**src/rtl/uart_dma_ctrl_pkg.sv**
```systemverilog
// Shared FSM encoding, default UART register map and channel event type for
// the UART DMA controller.
package uart_dma_ctrl_pkg;

    typedef enum logic [2:0] {
        ST_IDLE       = 3'd0,
        ST_MEM_RD     = 3'd1,
        ST_MEM_WAIT   = 3'd2,
        ST_APB_SETUP  = 3'd3,
        ST_APB_ACCESS = 3'd4,
        ST_MEM_WR     = 3'd5
    } dma_state_e;

    localparam logic [3:0] DEF_TX_DATA_ADDR = 4'h0;
    localparam logic [3:0] DEF_RX_DATA_ADDR = 4'h1;

    // Per-channel transfer outcome, raised for one cycle by the top-level FSM.
    typedef struct packed {
        logic ok;
        logic err;
    } xfer_evt_t;

    function automatic logic is_apb_phase(input dma_state_e s);
        return (s == ST_APB_SETUP) || (s == ST_APB_ACCESS);
    endfunction

endpackage

```
**src/rtl/uart_dma_ctrl_if.sv**
```systemverilog
// APB master bus towards the UART plus the SRAM-style memory port, bundled so
// the DMA engine and its environment share one connection.
interface uart_dma_ctrl_if #(
    parameter int ADDR_WIDTH = 4,
    parameter int DATA_WIDTH = 8,
    parameter int MEM_AW     = 10
);
    logic [ADDR_WIDTH-1:0] PADDR;
    logic                  PSELx;
    logic                  PENABLE;
    logic                  PWRITE;
    logic [DATA_WIDTH-1:0] PWDATA;
    logic                  PREADY;
    logic [DATA_WIDTH-1:0] PRDATA;
    logic                  PSLVERR;

    logic                  mem_rd_en;
    logic                  mem_wr_en;
    logic [MEM_AW-1:0]     mem_addr;
    logic [DATA_WIDTH-1:0] mem_wdata;
    logic [DATA_WIDTH-1:0] mem_rdata;

    modport master (
        output PADDR, PSELx, PENABLE, PWRITE, PWDATA,
        output mem_rd_en, mem_wr_en, mem_addr, mem_wdata,
        input  PREADY, PRDATA, PSLVERR, mem_rdata
    );

    modport slave (
        input  PADDR, PSELx, PENABLE, PWRITE, PWDATA,
        input  mem_rd_en, mem_wr_en, mem_addr, mem_wdata,
        output PREADY, PRDATA, PSLVERR, mem_rdata
    );
endinterface

```
**src/rtl/uart_dma_ctrl_chan_cnt.sv**
```systemverilog
// One DMA channel's bookkeeping: latches base/length on start, walks the
// address (wrapping), counts bytes down and reports active/done/err.
module dma_chan_cnt
    import uart_dma_ctrl_pkg::*;
#(
    parameter int MEM_AW = 10
) (
    input  logic              PCLK,
    input  logic              PRESETn,
    input  logic              start,
    input  logic [MEM_AW-1:0] base,
    input  logic [MEM_AW-1:0] len,
    input  xfer_evt_t         evt,
    output logic              active,
    output logic              done,
    output logic              err,
    output logic [MEM_AW-1:0] addr
);
    logic              active_q, active_d;
    logic              done_q, done_d;
    logic              err_q, err_d;
    logic [MEM_AW-1:0] addr_q, addr_d;
    logic [MEM_AW-1:0] remain_q, remain_d;

    always_comb begin
        active_d = active_q;
        done_d   = 1'b0;
        err_d    = err_q;
        addr_d   = addr_q;
        remain_d = remain_q;
        // Transfer events only occur while active, so a start that is accepted
        // never collides with one.
        if (start && !active_q) begin
            err_d = 1'b0;
            if (len == '0) begin
                done_d = 1'b1;
            end else begin
                active_d = 1'b1;
                addr_d   = base;
                remain_d = len;
            end
        end else if (evt.err) begin
            active_d = 1'b0;
            err_d    = 1'b1;
        end else if (evt.ok) begin
            addr_d   = addr_q + MEM_AW'(1);
            remain_d = remain_q - MEM_AW'(1);
            if (remain_q == MEM_AW'(1)) begin
                active_d = 1'b0;
                done_d   = 1'b1;
            end
        end
    end

    // NOTE: state flops use non-blocking assignments so every register samples
    // the pre-edge value of its _d regardless of process ordering.
    always_ff @(posedge PCLK or negedge PRESETn) begin
        if (!PRESETn) begin
            active_q <= 1'b0;
            done_q   <= 1'b0;
            err_q    <= 1'b0;
            addr_q   <= '0;
            remain_q <= '0;
        end else begin
            active_q <= active_d;
            done_q   <= done_d;
            err_q    <= err_d;
            addr_q   <= addr_d;
            remain_q <= remain_d;
        end
    end

    assign active = active_q;
    assign done   = done_q;
    assign err    = err_q;
    assign addr   = addr_q;

endmodule

```
**src/rtl/uart_dma_ctrl.sv**
```systemverilog
// DMA engine in front of the APB UART: moves bytes memory->UART TX data
// register and UART RX data register->memory, one APB transfer at a time.
module uart_dma_ctrl
    import uart_dma_ctrl_pkg::*;
#(
    parameter int                    ADDR_WIDTH   = 4,
    parameter int                    DATA_WIDTH   = 8,
    parameter int                    MEM_AW       = 10,
    parameter logic [ADDR_WIDTH-1:0] TX_DATA_ADDR = ADDR_WIDTH'(DEF_TX_DATA_ADDR),
    parameter logic [ADDR_WIDTH-1:0] RX_DATA_ADDR = ADDR_WIDTH'(DEF_RX_DATA_ADDR)
) (
    input  logic              PCLK,
    input  logic              PRESETn,
    input  logic              tx_start,
    input  logic [MEM_AW-1:0] tx_base,
    input  logic [MEM_AW-1:0] tx_len,
    input  logic              rx_start,
    input  logic [MEM_AW-1:0] rx_base,
    input  logic [MEM_AW-1:0] rx_len,
    output logic              tx_active,
    output logic              rx_active,
    output logic              tx_done,
    output logic              rx_done,
    output logic              tx_err,
    output logic              rx_err,
    input  logic              dma_tx_req,
    input  logic              dma_rx_req,
    uart_dma_ctrl_if.master   bus
);
    dma_state_e            state_q, state_d;
    logic                  sel_rx_q, sel_rx_d;
    logic [ADDR_WIDTH-1:0] paddr_q, paddr_d;
    logic                  pwrite_q, pwrite_d;
    logic [DATA_WIDTH-1:0] pwdata_q, pwdata_d;
    logic [DATA_WIDTH-1:0] rdata_q, rdata_d;

    logic [MEM_AW-1:0]     tx_addr, rx_addr;
    xfer_evt_t             tx_evt, rx_evt;

    dma_chan_cnt #(.MEM_AW(MEM_AW)) u_tx_cnt (
        .PCLK    (PCLK),
        .PRESETn (PRESETn),
        .start   (tx_start),
        .base    (tx_base),
        .len     (tx_len),
        .evt     (tx_evt),
        .active  (tx_active),
        .done    (tx_done),
        .err     (tx_err),
        .addr    (tx_addr)
    );

    dma_chan_cnt #(.MEM_AW(MEM_AW)) u_rx_cnt (
        .PCLK    (PCLK),
        .PRESETn (PRESETn),
        .start   (rx_start),
        .base    (rx_base),
        .len     (rx_len),
        .evt     (rx_evt),
        .active  (rx_active),
        .done    (rx_done),
        .err     (rx_err),
        .addr    (rx_addr)
    );

    // NOTE: all control and bus registers are reset; this block holds no
    // storage array, so nothing is left to power up undefined.
    always_ff @(posedge PCLK or negedge PRESETn) begin
        if (!PRESETn) begin
            state_q  <= ST_IDLE;
            sel_rx_q <= 1'b0;
            paddr_q  <= '0;
            pwrite_q <= 1'b0;
            pwdata_q <= '0;
            rdata_q  <= '0;
        end else begin
            state_q  <= state_d;
            sel_rx_q <= sel_rx_d;
            paddr_q  <= paddr_d;
            pwrite_q <= pwrite_d;
            pwdata_q <= pwdata_d;
            rdata_q  <= rdata_d;
        end
    end

    // NOTE: every variable gets a default before the case so no path leaves
    // one unassigned, which would otherwise infer a latch.
    always_comb begin
        state_d  = state_q;
        sel_rx_d = sel_rx_q;
        paddr_d  = paddr_q;
        pwrite_d = pwrite_q;
        pwdata_d = pwdata_q;
        rdata_d  = rdata_q;
        unique case (state_q)
            // RX wins to keep the UART receive FIFO from overrunning.
            ST_IDLE: begin
                if (rx_active && dma_rx_req) begin
                    state_d  = ST_APB_SETUP;
                    sel_rx_d = 1'b1;
                    paddr_d  = RX_DATA_ADDR;
                    pwrite_d = 1'b0;
                end else if (tx_active && dma_tx_req) begin
                    state_d  = ST_MEM_RD;
                    sel_rx_d = 1'b0;
                end
            end
            ST_MEM_RD: state_d = ST_MEM_WAIT;
            ST_MEM_WAIT: begin
                state_d  = ST_APB_SETUP;
                pwdata_d = bus.mem_rdata;
                paddr_d  = TX_DATA_ADDR;
                pwrite_d = 1'b1;
            end
            ST_APB_SETUP: state_d = ST_APB_ACCESS;
            ST_APB_ACCESS: begin
                if (bus.PREADY) begin
                    if (sel_rx_q) begin
                        rdata_d = bus.PRDATA;
                        state_d = bus.PSLVERR ? ST_IDLE : ST_MEM_WR;
                    end else begin
                        state_d = ST_IDLE;
                    end
                end
            end
            ST_MEM_WR: state_d = ST_IDLE;
            default:   state_d = ST_IDLE;
        endcase
    end

    // RX bookkeeping advances as MEM_WR retires so rx_addr still points at the
    // byte being written during that cycle.
    always_comb begin
        bus.PSELx     = is_apb_phase(state_q);
        bus.PENABLE   = (state_q == ST_APB_ACCESS);
        bus.mem_rd_en = 1'b0;
        bus.mem_wr_en = 1'b0;
        bus.mem_addr  = '0;
        bus.mem_wdata = '0;
        tx_evt        = '0;
        rx_evt        = '0;
        unique case (state_q)
            ST_MEM_RD: begin
                bus.mem_rd_en = 1'b1;
                bus.mem_addr  = tx_addr;
            end
            ST_APB_ACCESS: begin
                if (bus.PREADY) begin
                    if (sel_rx_q) begin
                        rx_evt.err = bus.PSLVERR;
                    end else begin
                        tx_evt.ok  = !bus.PSLVERR;
                        tx_evt.err = bus.PSLVERR;
                    end
                end
            end
            ST_MEM_WR: begin
                bus.mem_wr_en = 1'b1;
                bus.mem_addr  = rx_addr;
                bus.mem_wdata = rdata_q;
                rx_evt.ok     = 1'b1;
            end
            default: ;
        endcase
    end

    assign bus.PADDR  = paddr_q;
    assign bus.PWRITE = pwrite_q;
    assign bus.PWDATA = pwdata_q;

endmodule
```
**src/flat_wrapper.sv**
```systemverilog
// flat-port wrapper written by rule: the top's interface ports become plain ports
module uart_dma_ctrl_flat import uart_dma_ctrl_pkg::*;
#(
    parameter int                    ADDR_WIDTH   = 4,
    parameter int                    DATA_WIDTH   = 8,
    parameter int                    MEM_AW       = 10,
    parameter logic [ADDR_WIDTH-1:0] TX_DATA_ADDR = ADDR_WIDTH'(DEF_TX_DATA_ADDR),
    parameter logic [ADDR_WIDTH-1:0] RX_DATA_ADDR = ADDR_WIDTH'(DEF_RX_DATA_ADDR)
)
  (PCLK, PRESETn, tx_start, tx_base, tx_len, rx_start, rx_base, rx_len, tx_active, rx_active, tx_done, rx_done, tx_err, rx_err, dma_tx_req, dma_rx_req, bus_PADDR, bus_PSELx, bus_PENABLE, bus_PWRITE, bus_PWDATA, bus_mem_rd_en, bus_mem_wr_en, bus_mem_addr, bus_mem_wdata, bus_PREADY, bus_PRDATA, bus_PSLVERR, bus_mem_rdata);
  uart_dma_ctrl_if #(.ADDR_WIDTH(ADDR_WIDTH), .DATA_WIDTH(DATA_WIDTH), .MEM_AW(MEM_AW)) bus_i ();
  input  logic PCLK;
  input  logic PRESETn;
  input  logic tx_start;
  input  logic [MEM_AW-1:0] tx_base;
  input  logic [MEM_AW-1:0] tx_len;
  input  logic rx_start;
  input  logic [MEM_AW-1:0] rx_base;
  input  logic [MEM_AW-1:0] rx_len;
  output logic tx_active;
  output logic rx_active;
  output logic tx_done;
  output logic rx_done;
  output logic tx_err;
  output logic rx_err;
  input  logic dma_tx_req;
  input  logic dma_rx_req;
  output wire logic [$bits(bus_i.PADDR)-1:0] bus_PADDR;
  output wire logic [$bits(bus_i.PSELx)-1:0] bus_PSELx;
  output wire logic [$bits(bus_i.PENABLE)-1:0] bus_PENABLE;
  output wire logic [$bits(bus_i.PWRITE)-1:0] bus_PWRITE;
  output wire logic [$bits(bus_i.PWDATA)-1:0] bus_PWDATA;
  output wire logic [$bits(bus_i.mem_rd_en)-1:0] bus_mem_rd_en;
  output wire logic [$bits(bus_i.mem_wr_en)-1:0] bus_mem_wr_en;
  output wire logic [$bits(bus_i.mem_addr)-1:0] bus_mem_addr;
  output wire logic [$bits(bus_i.mem_wdata)-1:0] bus_mem_wdata;
  input wire logic [$bits(bus_i.PREADY)-1:0] bus_PREADY;
  input wire logic [$bits(bus_i.PRDATA)-1:0] bus_PRDATA;
  input wire logic [$bits(bus_i.PSLVERR)-1:0] bus_PSLVERR;
  input wire logic [$bits(bus_i.mem_rdata)-1:0] bus_mem_rdata;
  assign bus_PADDR = bus_i.PADDR;
  assign bus_PSELx = bus_i.PSELx;
  assign bus_PENABLE = bus_i.PENABLE;
  assign bus_PWRITE = bus_i.PWRITE;
  assign bus_PWDATA = bus_i.PWDATA;
  assign bus_mem_rd_en = bus_i.mem_rd_en;
  assign bus_mem_wr_en = bus_i.mem_wr_en;
  assign bus_mem_addr = bus_i.mem_addr;
  assign bus_mem_wdata = bus_i.mem_wdata;
  assign bus_i.PREADY = bus_PREADY;
  assign bus_i.PRDATA = bus_PRDATA;
  assign bus_i.PSLVERR = bus_PSLVERR;
  assign bus_i.mem_rdata = bus_mem_rdata;
  uart_dma_ctrl #(.ADDR_WIDTH(ADDR_WIDTH), .DATA_WIDTH(DATA_WIDTH), .MEM_AW(MEM_AW), .TX_DATA_ADDR(TX_DATA_ADDR), .RX_DATA_ADDR(RX_DATA_ADDR)) u_core (.PCLK(PCLK), .PRESETn(PRESETn), .tx_start(tx_start), .tx_base(tx_base), .tx_len(tx_len), .rx_start(rx_start), .rx_base(rx_base), .rx_len(rx_len), .tx_active(tx_active), .rx_active(rx_active), .tx_done(tx_done), .rx_done(rx_done), .tx_err(tx_err), .rx_err(rx_err), .dma_tx_req(dma_tx_req), .dma_rx_req(dma_rx_req), .bus(bus_i));
endmodule
```
**config.mk**
```make
export PLATFORM = ihp-sg13g2
export DESIGN_NAME = uart_dma_ctrl_flat
export DESIGN_NICKNAME = d
export VERILOG_FILES = /design/src/rtl/uart_dma_ctrl_pkg.sv /design/src/rtl/uart_dma_ctrl_if.sv /design/src/rtl/uart_dma_ctrl_chan_cnt.sv /design/src/rtl/uart_dma_ctrl.sv /design/src/flat_wrapper.sv
export SDC_FILE = /design/constraint.sdc
export NUM_CORES = 1
export LEC_CHECK = 0
export BUFFER_PORTS_ARGS = -buffer_cell sg13g2_buf_2
export CORE_UTILIZATION = 49
export CTS_CLUSTER_SIZE = 7
export DETAILED_ROUTE_END_ITERATION = 12
export HOLD_SLACK_MARGIN = 0.03
export PLACE_DENSITY = 0.78
export SLEW_MARGIN = 20
export SYNTH_ARGS = -nofsm -noshare
export SYNTH_HDL_FRONTEND = slang
export SYNTH_SLANG_ARGS = --single-unit
export TNS_END_PERCENT = 100
```
**constraint.sdc**
```tcl
create_clock -name PCLK -period 1.1 [get_ports PCLK]
set_clock_uncertainty 0.1 [all_clocks]
set_input_delay 0.11 -clock PCLK [delete_from_list [all_inputs] [get_ports PCLK]]
set_output_delay 0.11 -clock PCLK [all_outputs]
set_load 0.005 [all_outputs]
```
# Word-level counts from Yosys, hierarchy flattened
# Cells that the tools add are included.
# totals
reg_bits	71
input_bits	64
out_inout_bits	41
wordCells	125
# op_classes
n_addsub	4
n_eq_ne	14
muxes	62
reduce_logical	29
# op_table
cell	count
$mux W10	16
$mux W1	32
$add A10 B1 Y10 const B	2
$eq A10 B1 Y1 const B	2
$logic_not A10 Y1	2
$pmux W10 S2	1
$sub A10 B1 Y10 const B	2
$mux W3	5
$pmux W3 S5	1
$reduce_and A3 Y1	5
$reduce_bool A2 Y1	6
$reduce_bool A3 Y1	4
$mux W8	1
$ne A2 B2 Y1 const B	4
$pmux W4 S2	1
$eq A3 B2 Y1 const B	2
$eq A3 B3 Y1 const B	2
$mux W2	3
$reduce_and A2 Y1	3
$logic_and A1 B1 Y1	4
$mux W4	1
$ne A2 B1 Y1 const B	2
$eq A3 B1 Y1 const B	1
$logic_not A1 Y1	3
other kinds (4)	4

# Logic depth before layout (Yosys ltp)
# Gate-level depths: netlist of run 1.
# depth
word_depth	7
depth_mapped	8
depth_no_buf	5

# Cells and area by module
# A second synthesis of run 1 with hierarchy kept.
# unflattened
cells_unflattened	489
area_unflattened_um2	7506.8
# modules_own_cells
module	instances	cells_per_inst	area_per_inst_um2	seq_area_each_um2
dma_chan_cnt (u_core.u_tx_cnt)	1	190	2739.1	1126.7
dma_chan_cnt (u_core.u_rx_cnt)	1	178	2626.8	1126.7
uart_dma_ctrl	1	121	2141.0	1077.8

# Worst setup path after synthesis of run 1
# No wires, ideal clock.
# synth_timing
path_kind	reg2reg
start	register u_core.state_q[0]
end	register u_core.u_tx_cnt.addr_q[7], in the netlist u_core.u_tx_cnt.addr[7]
setup_time_ns	0.138
t_arrival_ns	0.913
required_ns	0.862
slack_ns	-0.051
stages_incl_launch_ff	7
n_path_buf	1
period_less_slack_ns	1.151
cell_sequence	dfrbpq_1 nor2_2 and4_1 buf_4 nand3_1 or3_1 a221oi_1
# synth_via
elab_chain_cells	4
word_cells_on_any_way	5
classes_between	eq/ne: 2; mux: 1; reduce/logical: 2
# synth_lines
element	line_no	text
start, declared	uart_dma_ctrl.sv:30	dma_state_e state_q, state_d;
start signal, assigned	uart_dma_ctrl.sv:77	state_q <= state_d;
$eq A3 B3 Y1 *	uart_dma_ctrl.sv:142	unique case (state_q)
$mux W2 *	uart_dma_ctrl.sv:142	
$ne A2 B2 Y1 (no source line) / $reduce_bool A2 Y1 (equally long branches)	--	
$reduce_and A3 Y1 (no source line) *	--	
end signal, assigned	uart_dma_ctrl_chan_cnt.sv:68	addr_q <= addr_d;
end, declared	uart_dma_ctrl_chan_cnt.sv:22	logic [MEM_AW-1:0] addr_q, addr_d;
# Mark *: on every way between the ends. The rest lies on a longest branch, timed or not.
# A chain may end at the register's enable or synchronous reset.

# Worst setup path in the final report of run 1
# layout_timing
start	register u_core.state_q[1]
end	output bus_mem_addr[3]
# layout_via
elab_chain_cells	2
word_cells_on_any_way	3
classes_between	eq/ne: 2; mux: 1
# layout_lines
element	line_no	text
$eq A3 B3 Y1 / $eq A3 B1 Y1 (equally long branches)	uart_dma_ctrl.sv:142	
$pmux W10 S2 *	uart_dma_ctrl.sv:142	
end, declared	flat_wrapper.sv:35	output wire logic [$bits(bus_i.mem_addr)-1:0] bus_mem_addr;
# Marked as above.

==> results of run 1 <==
[worst min-delay path by stage]
stage	from	end	slack (ps)	depth (start not counted)
4_1_cts	rx_start	u_core.u_rx_cnt.err	40	4
3_3_place_gp	u_core.state_q[0]	u_core.state_q[0]	170	1
5_1_grt	rx_start	u_core.u_rx_cnt.addr[8]	60	5
2_1_floorplan	PRESETn	u_core.bus.PADDR[0]	110	0
3_5_place_dp	u_core.state_q[0]	u_core.state_q[0]	170	1
6_report	rx_start	u_core.u_rx_cnt.active	50	5
[synth_stat cells (10+ instances only)]
cell	n	area, um2
sg13g2_a21oi_1	34	308.4
sg13g2_a22oi_1	31	336.3
sg13g2_and2_1	10	90.72
sg13g2_buf_1	21	152.4
sg13g2_buf_2	12	108.9
sg13g2_dfrbpq_1	68	3331
sg13g2_inv_1	37	201.4
sg13g2_mux2_1	17	308.4
sg13g2_nand2_1	27	196.0
sg13g2_nand3_1	24	217.7
sg13g2_nand4_1	13	141.5
sg13g2_nor2_1	21	152.4
sg13g2_nor4_1	14	152.4
sg13g2_o21ai_1	51	462.7
[worst register-to-register path, delay by kind of cell, from the launching register on]
family | cells | stage delay (ps)
flops | 1 | 200
compound gates | 2 | 230
buf+inv | 4 | 350
simple gates | 3 | 320
[state kept, by name (all words and copies together) (netlist names), 3 cells and up]
name,cells
u_core.u_tx_cnt.remain_q,10
u_core.rdata_q,8
u_core.u_rx_cnt.remain_q,10
u_core.bus.PWDATA,8
u_core.u_tx_cnt.addr,10
u_core.state_q,3
u_core.u_rx_cnt.addr,10
[layer usage]
metal | GRT usage [%] | vias up | routed length [um]
Metal5 | 0 | - | 25
Metal4 | 1.143 | 12 | 2703
Metal3 | 16.21 | 424 | 8601
Metal2 | 30.63 | 2399 | 10930
Metal1 | - | 2350 | -
[through the flow]
step / utilization, % / hold slack [ps] / instance area [um2] / worst slack, ps
global route: 80.70 / 56.45 / 11300 / -348.3
global placement: 64.17 / 169.7 / 8987 / -105.7
floorplan: - / 107.0 / 7076 / -2.778
detailed placement: 64.22 / 166.1 / 8994 / -200.6
CTS: 77.64 / 36.46 / 10870 / -248.8
finish: 80.70 / 49.74 / 11300 / -269.6
[repair_timing]
item	in CTS	in global routing
gates resized for setup	43	40
pin swaps	33	51
endpoints found under the hold margin	70	0
endpoints found under the setup margin	71	86
hold buffers	61	0
setup buffers	18	23
[power by group]
part / switching (mW) / internal (mW)
Sequential: 0.501 / 4.85
Clock: 0.777 / 1.16
Combinational: 2.03 / 2.01
[final cells by class]
cell class                      instances  area [um2]  area share, %
Multi-Input combinational cell        308        3348          29.62
Inverter                               37       210.5          1.862
Timing Repair Buffer                  345        3906          34.56
Clock buffer                           20       413.7          3.660
Tie cell                                3       21.77         0.1926
Sequential cell                        68        3337          29.52
Clock inverter                         12       65.32         0.5779
[cells by family (layout without fill, tap and decap cells)]
family	after synthesis	count (layout)	share of synthesized area (%)
AO/OA/AOI/OAI	129	129	18.21
buffers and inverters	74	414	7.527
flip-flops	68	68	47.33
multiplexers	17	17	4.382
other	1	3	0.1031
AND/OR/NAND/NOR	162	162	22.45
==> results_dict.tcl, run 1 <==
set metrics [dict create \
    run_status "finished with violations" \
    failed_checks "max-fanout violations, negative setup slack" \
    yosysUniqueCellTypes 33 \
    timing_hold_violations_final 0 \
    antenna_found_initial 0 \
    tritoncts "done" \
    io_buffers 101 \
    clock_root_buffer "sg13g2_buf_4" \
    final_critical_path_setup_slack_ps -269.6 \
    postSynthRegisterBits 68 \
    io_pins 105 \
    clock-sinks 68 \
    min_period_over_period_pct 124.5 \
    die_h_um 154.9 \
    startpoint "u_core.state_q[1]" \
    vias_in_the_first_global_route 4855 \
    design.core.area_mm2 0.01401 \
    initial_core_utilization_pct 50.27 \
    p_per_area_mw_per_mm2 1002 \
    ir_worst_vdd_mv 15.10 \
    layout_commonest_cell "sg13g2_buf_2" \
    drive_gt1_share_pct 28.63 \
    cts_max_level 4 \
    via_per_inst 6.538 \
    crit_chain "nand3b_1 -> buf_4 -> inv_4 -> buf_16 -> buf_16 -> a22oi_1 -> inv_1 -> buf_2" \
    seq_area_frac_synth_pct 47.33 \
    synth_area_mm2 0.007040 \
    gp_congestion 0.4995 \
    synthesis.yosys.warnings 1 \
    startpoint_type "register" \
    critical_path.max_stage_delay_ps 200 \
    clock_latency_ps 340 \
    crit_path_end "bus_mem_addr[3]" \
    floorplan.rows 31 \
    n_antenna_cell 0 \
    worst-slew-pin-transition_ps 273.0 \
    setup_viol 81 \
    fmax_ghz 0.7301 \
    final_net_count 844 \
    avgRoutedWirePerCell_um 28.07 \
    layout_min_cycle_time_ps 1370 \
    cts_made_buffers 17 \
    ff2ff_setup_slack_ps -230 \
    drtAntennaViolNets 0 \
    worst_slew_margin_rel_pct 89.11 \
    critical_path_data_required_time_ps 890 \
    worstSetupEndpointType "output port" \
    cp_top_family "buffers and inverters" \
    max_cap_viol_count 0 \
    crit_cells 8 \
    fanout_violations 1 \
    worst_r2r_startpoint "u_core.state_q[0]" \
    postSynthCellCount 451 \
    dp.cells 661 \
    number_of_buffer_and_inverter_instances_along_the_worst_setup_path 6 \
    critPathMaxFanout 8 \
    worstPathArrival_ps 1160 \
    synth-main-ff-cell "sg13g2_dfrbpq_1" \
    synth_area_per_cell_um2 15.61 \
    fp.dieArea_mm2 0.02398 \
    dr.first_iter.drc_count 521 \
    maxSlewViolCount 0 \
    via_count 5185 \
    clk_transition_reported_paths_ps 40 \
    filler_instances 473 \
    grt_util_all_layers_pct 11.54 \
    totalNegativeSetupSlack_ps -12450 \
    die-width_um 154.9 \
    drt_pre_antenna_iters 4 \
    detail_route.drc_violations 0 \
    pin_count_of_the_biggest_net_entering_global_routing 17 \
    maximum_clock_path_buffer_count 2 \
    area_growth_pct 60.54 \
    timing.critical_path.mode_cell "sg13g2_buf_16" \
    place.detailed.hpwl_um 13750 \
    mostFrequentLayoutCells "126 x sg13g2_buf_2, 125 x sg13g2_buf_1, 65 x sg13g2_dfrbpq_1, 61 x sg13g2_dlygate4sd3_1, 51 x sg13g2_o21ai_1" \
    total_power_mw 11.33 \
    globalRouteOverflowTotal 0 \
    nWellTaps 0 \
    p_leak_nw 299.6 \
    rsz0062_at_grt "true" \
    hold_class "in2reg" \
    regToRegEndpoint "u_core.u_tx_cnt.addr[2]" \
    ff2ff_path_depth 9 \
    finish.cell_count_without_fillers 793 \
    critical_path.slowest_cell "sg13g2_dfrbpq_2" \
    wl_um 22260 \
    global_route_wire_length_before_repair_um 32000 \
    path_class "reg2out" \
]
Power figures use the tool's default switching activity.
==> run 2: changes to the inputs <==
--- a/config.mk
+++ b/config.mk
@@ -6,11 +6,14 @@
 export NUM_CORES = 1
 export LEC_CHECK = 0
 export BUFFER_PORTS_ARGS = -buffer_cell sg13g2_buf_2
-export CORE_UTILIZATION = 49
+export CELL_PAD_IN_SITES_DETAIL_PLACEMENT = 1
+export CELL_PAD_IN_SITES_GLOBAL_PLACEMENT = 2
+export CORE_UTILIZATION = 31
 export CTS_CLUSTER_SIZE = 7
 export DETAILED_ROUTE_END_ITERATION = 12
+export GPL_TIMING_DRIVEN = 0
 export HOLD_SLACK_MARGIN = 0.03
-export PLACE_DENSITY = 0.78
+export PLACE_DENSITY_LB_ADDON = 0.1
 export SLEW_MARGIN = 20
 export SYNTH_ARGS = -nofsm -noshare
 export SYNTH_HDL_FRONTEND = slang
==> run 2 against run 1 <==
The run still ends with max-fanout violations, negative setup slack unresolved; sequential share of layout area down 2.1 points; sequential power up 3%; maximum frequency down 7.3%; power up 13%; highest routed layer is now Metal4; non-clock buffer count down 29; global-route usage down 2.3 points; via count down 12%; worst hold slack worse by 9.5 ps; setup slack worse by 110 ps; critical endpoint is now u_core.u_tx_cnt.done; critical path depth up 2; cell count down 4.0%; combinational power up 3%.
==> results_dict.tcl, run 2 (synthesis gave the netlist of run 1 again) <==
set metrics [dict create \
    clk_transition_reported_paths_ps 30 \
    nWellTaps 0 \
    maxSlewViolCount 0 \
    io_buffers 101 \
    worst_r2r_startpoint "u_core.state_q[1]" \
    area_growth_pct 73.14 \
    final_net_count 815 \
    drive_gt1_share_pct 35.09 \
    via_per_inst 5.996 \
    ir_worst_vdd_mv 45.83 \
    fp.dieArea_mm2 0.03448 \
    timing_hold_violations_final 0 \
    drt_pre_antenna_iters 4 \
    final.hold.worst_slack_ps 40.21 \
    detail_route.drc_violations 0 \
    total_power_mw 12.83 \
    p_leak_nw 681.7 \
    run_status "finished with violations" \
    crit_cells 10 \
    grt_util_all_layers_pct 9.229 \
    floorplan.rows 39 \
    clock_root_buffer "sg13g2_buf_8" \
    worstPathArrival_ps 1530 \
    number_of_buffer_and_inverter_instances_along_the_worst_setup_path 6 \
    n_antenna_cell 0 \
    cp_top_family "buffers and inverters" \
    critPathMaxFanout 7 \
    die-width_um 185.7 \
    layout_commonest_cell "sg13g2_buf_2" \
    min_period_over_period_pct 134.4 \
    critical_path.max_stage_delay_ps 190 \
    globalRouteOverflowTotal 0 \
    cts_max_level 4 \
    pin_count_of_the_biggest_net_entering_global_routing 17 \
    cts_made_buffers 17 \
    worst-slew-pin-transition_ps 268.0 \
    avgRoutedWirePerCell_um 31.16 \
    critical_path_data_required_time_ps 1150 \
    maximum_clock_path_buffer_count 2 \
    antenna_found_initial 0 \
    worst_slew_margin_rel_pct 89.31 \
    via_count 4563 \
    dr.first_iter.drc_count 252 \
    filler_instances 1428 \
    critical_path.slowest_cell "sg13g2_dfrbpq_2" \
    failed_checks "max-fanout violations, negative setup slack" \
    ff2ff_path_depth 10 \
    mostFrequentLayoutCells "127 x sg13g2_buf_2, 71 x sg13g2_buf_1, 60 x sg13g2_dlygate4sd3_1, 60 x sg13g2_dfrbpq_1, 51 x sg13g2_o21ai_1" \
    io_pins 105 \
    drtAntennaViolNets 0 \
    global_route_wire_length_before_repair_um 35370 \
    startpoint_type "register" \
    setup_viol 87 \
    layout_min_cycle_time_ps 1478 \
    hold_class "in2async" \
    tritoncts "done" \
    timing.critical_path.mode_cell "sg13g2_buf_8" \
    fanout_violations 1 \
    startpoint "u_core.state_q[1]" \
    gp_congestion 0.5021 \
    die_h_um 185.7 \
    clock-sinks 68 \
    max_cap_viol_count 0 \
    path_class "reg2reg" \
    place.detailed.hpwl_um 15800 \
    worstSetupEndpointType "register" \
    initial_core_utilization_pct 31.79 \
    crit_chain "buf_8 -> buf_8 -> nor2_2 -> buf_2 -> and4_1 -> buf_8 -> buf_16 -> buf_1 -> nand4_1 -> o21ai_1" \
    fmax_ghz 0.6766 \
    vias_in_the_first_global_route 4861 \
    wl_um 23710 \
    design.core.area_mm2 0.02215 \
    p_per_area_mw_per_mm2 1053 \
    rsz0062_at_grt "true" \
    final_critical_path_setup_slack_ps -377.9 \
    clock_latency_ps 290 \
]
-- run 2: cell count changes in the layout (fill, tap and decap cells not counted), sizes merged --
cell	before	now
buf	304	273
dlygate4sd3	61	60
-- run 2: worst paths after layout --
kind	to	slack, ps
max	u_core.u_tx_cnt.done	-380
min	u_core.u_rx_cnt.err	40
max reg2reg	u_core.u_tx_cnt.done	-380
min reg2reg	u_core.bus.PADDR[0]	190
max in group asynchronous	u_core.rdata_q[3]	160
min in group PCLK	u_core.u_tx_cnt.err	60
-- run 2: metal layers --
layer	track usage (%)	vias up	wire length [um]
Metal1	-	2295	-
Metal3	13.89	87	9709
Metal5	0	-	0
Metal2	24.08	2181	13430
Metal4	0	0	577
-- run 2: power breakdown --
| group | switching [mW] | total, mW | internal, mW |
|---|---|---|---|
| registers | 0.641 | 5.51 | 4.87 |
| clock network | 0.940 | 3.15 | 2.21 |
| logic | 1.86 | 4.18 | 2.31 |
-- run 2: area by class of cell --
class | count | area (um2) | area share (%)
Tie cell | 3 | 21.77 | 0.1786
Buffer | 32 | 484.4 | 3.974
Multi-Input combinational cell | 308 | 3418 | 28.04
Inverter | 37 | 210.5 | 1.727
Clock inverter | 12 | 65.32 | 0.5359
Timing Repair Buffer | 284 | 3894 | 31.94
Clock buffer | 17 | 749.3 | 6.148
Sequential cell | 68 | 3346 | 27.45
-- run 2: through the flow --
stage | worst slack, ps | area [um2] | cells | setup TNS, ps | utilization [%]
global route | -443.9 | 12190 | 761 | -25220 | 55.03
detailed placement | -742.6 | 8254 | 590 | -37440 | 37.27
global placement | -326.2 | 7992 | 554 | -33050 | 36.09
CTS | -309.0 | 11840 | 753 | -15860 | 53.44
finish | -377.9 | 12190 | 761 | -18700 | 55.03
floorplan | -2.778 | 7076 | 453 | -2.778 | -
-- run 2: timing repair --
action	CTS	global route
endpoints found under the setup margin	84	97
resized for setup	160	44
setup buffers	82	18
hold endpoints to repair	63	0
hold buffers	60	0
pin swaps	67	45
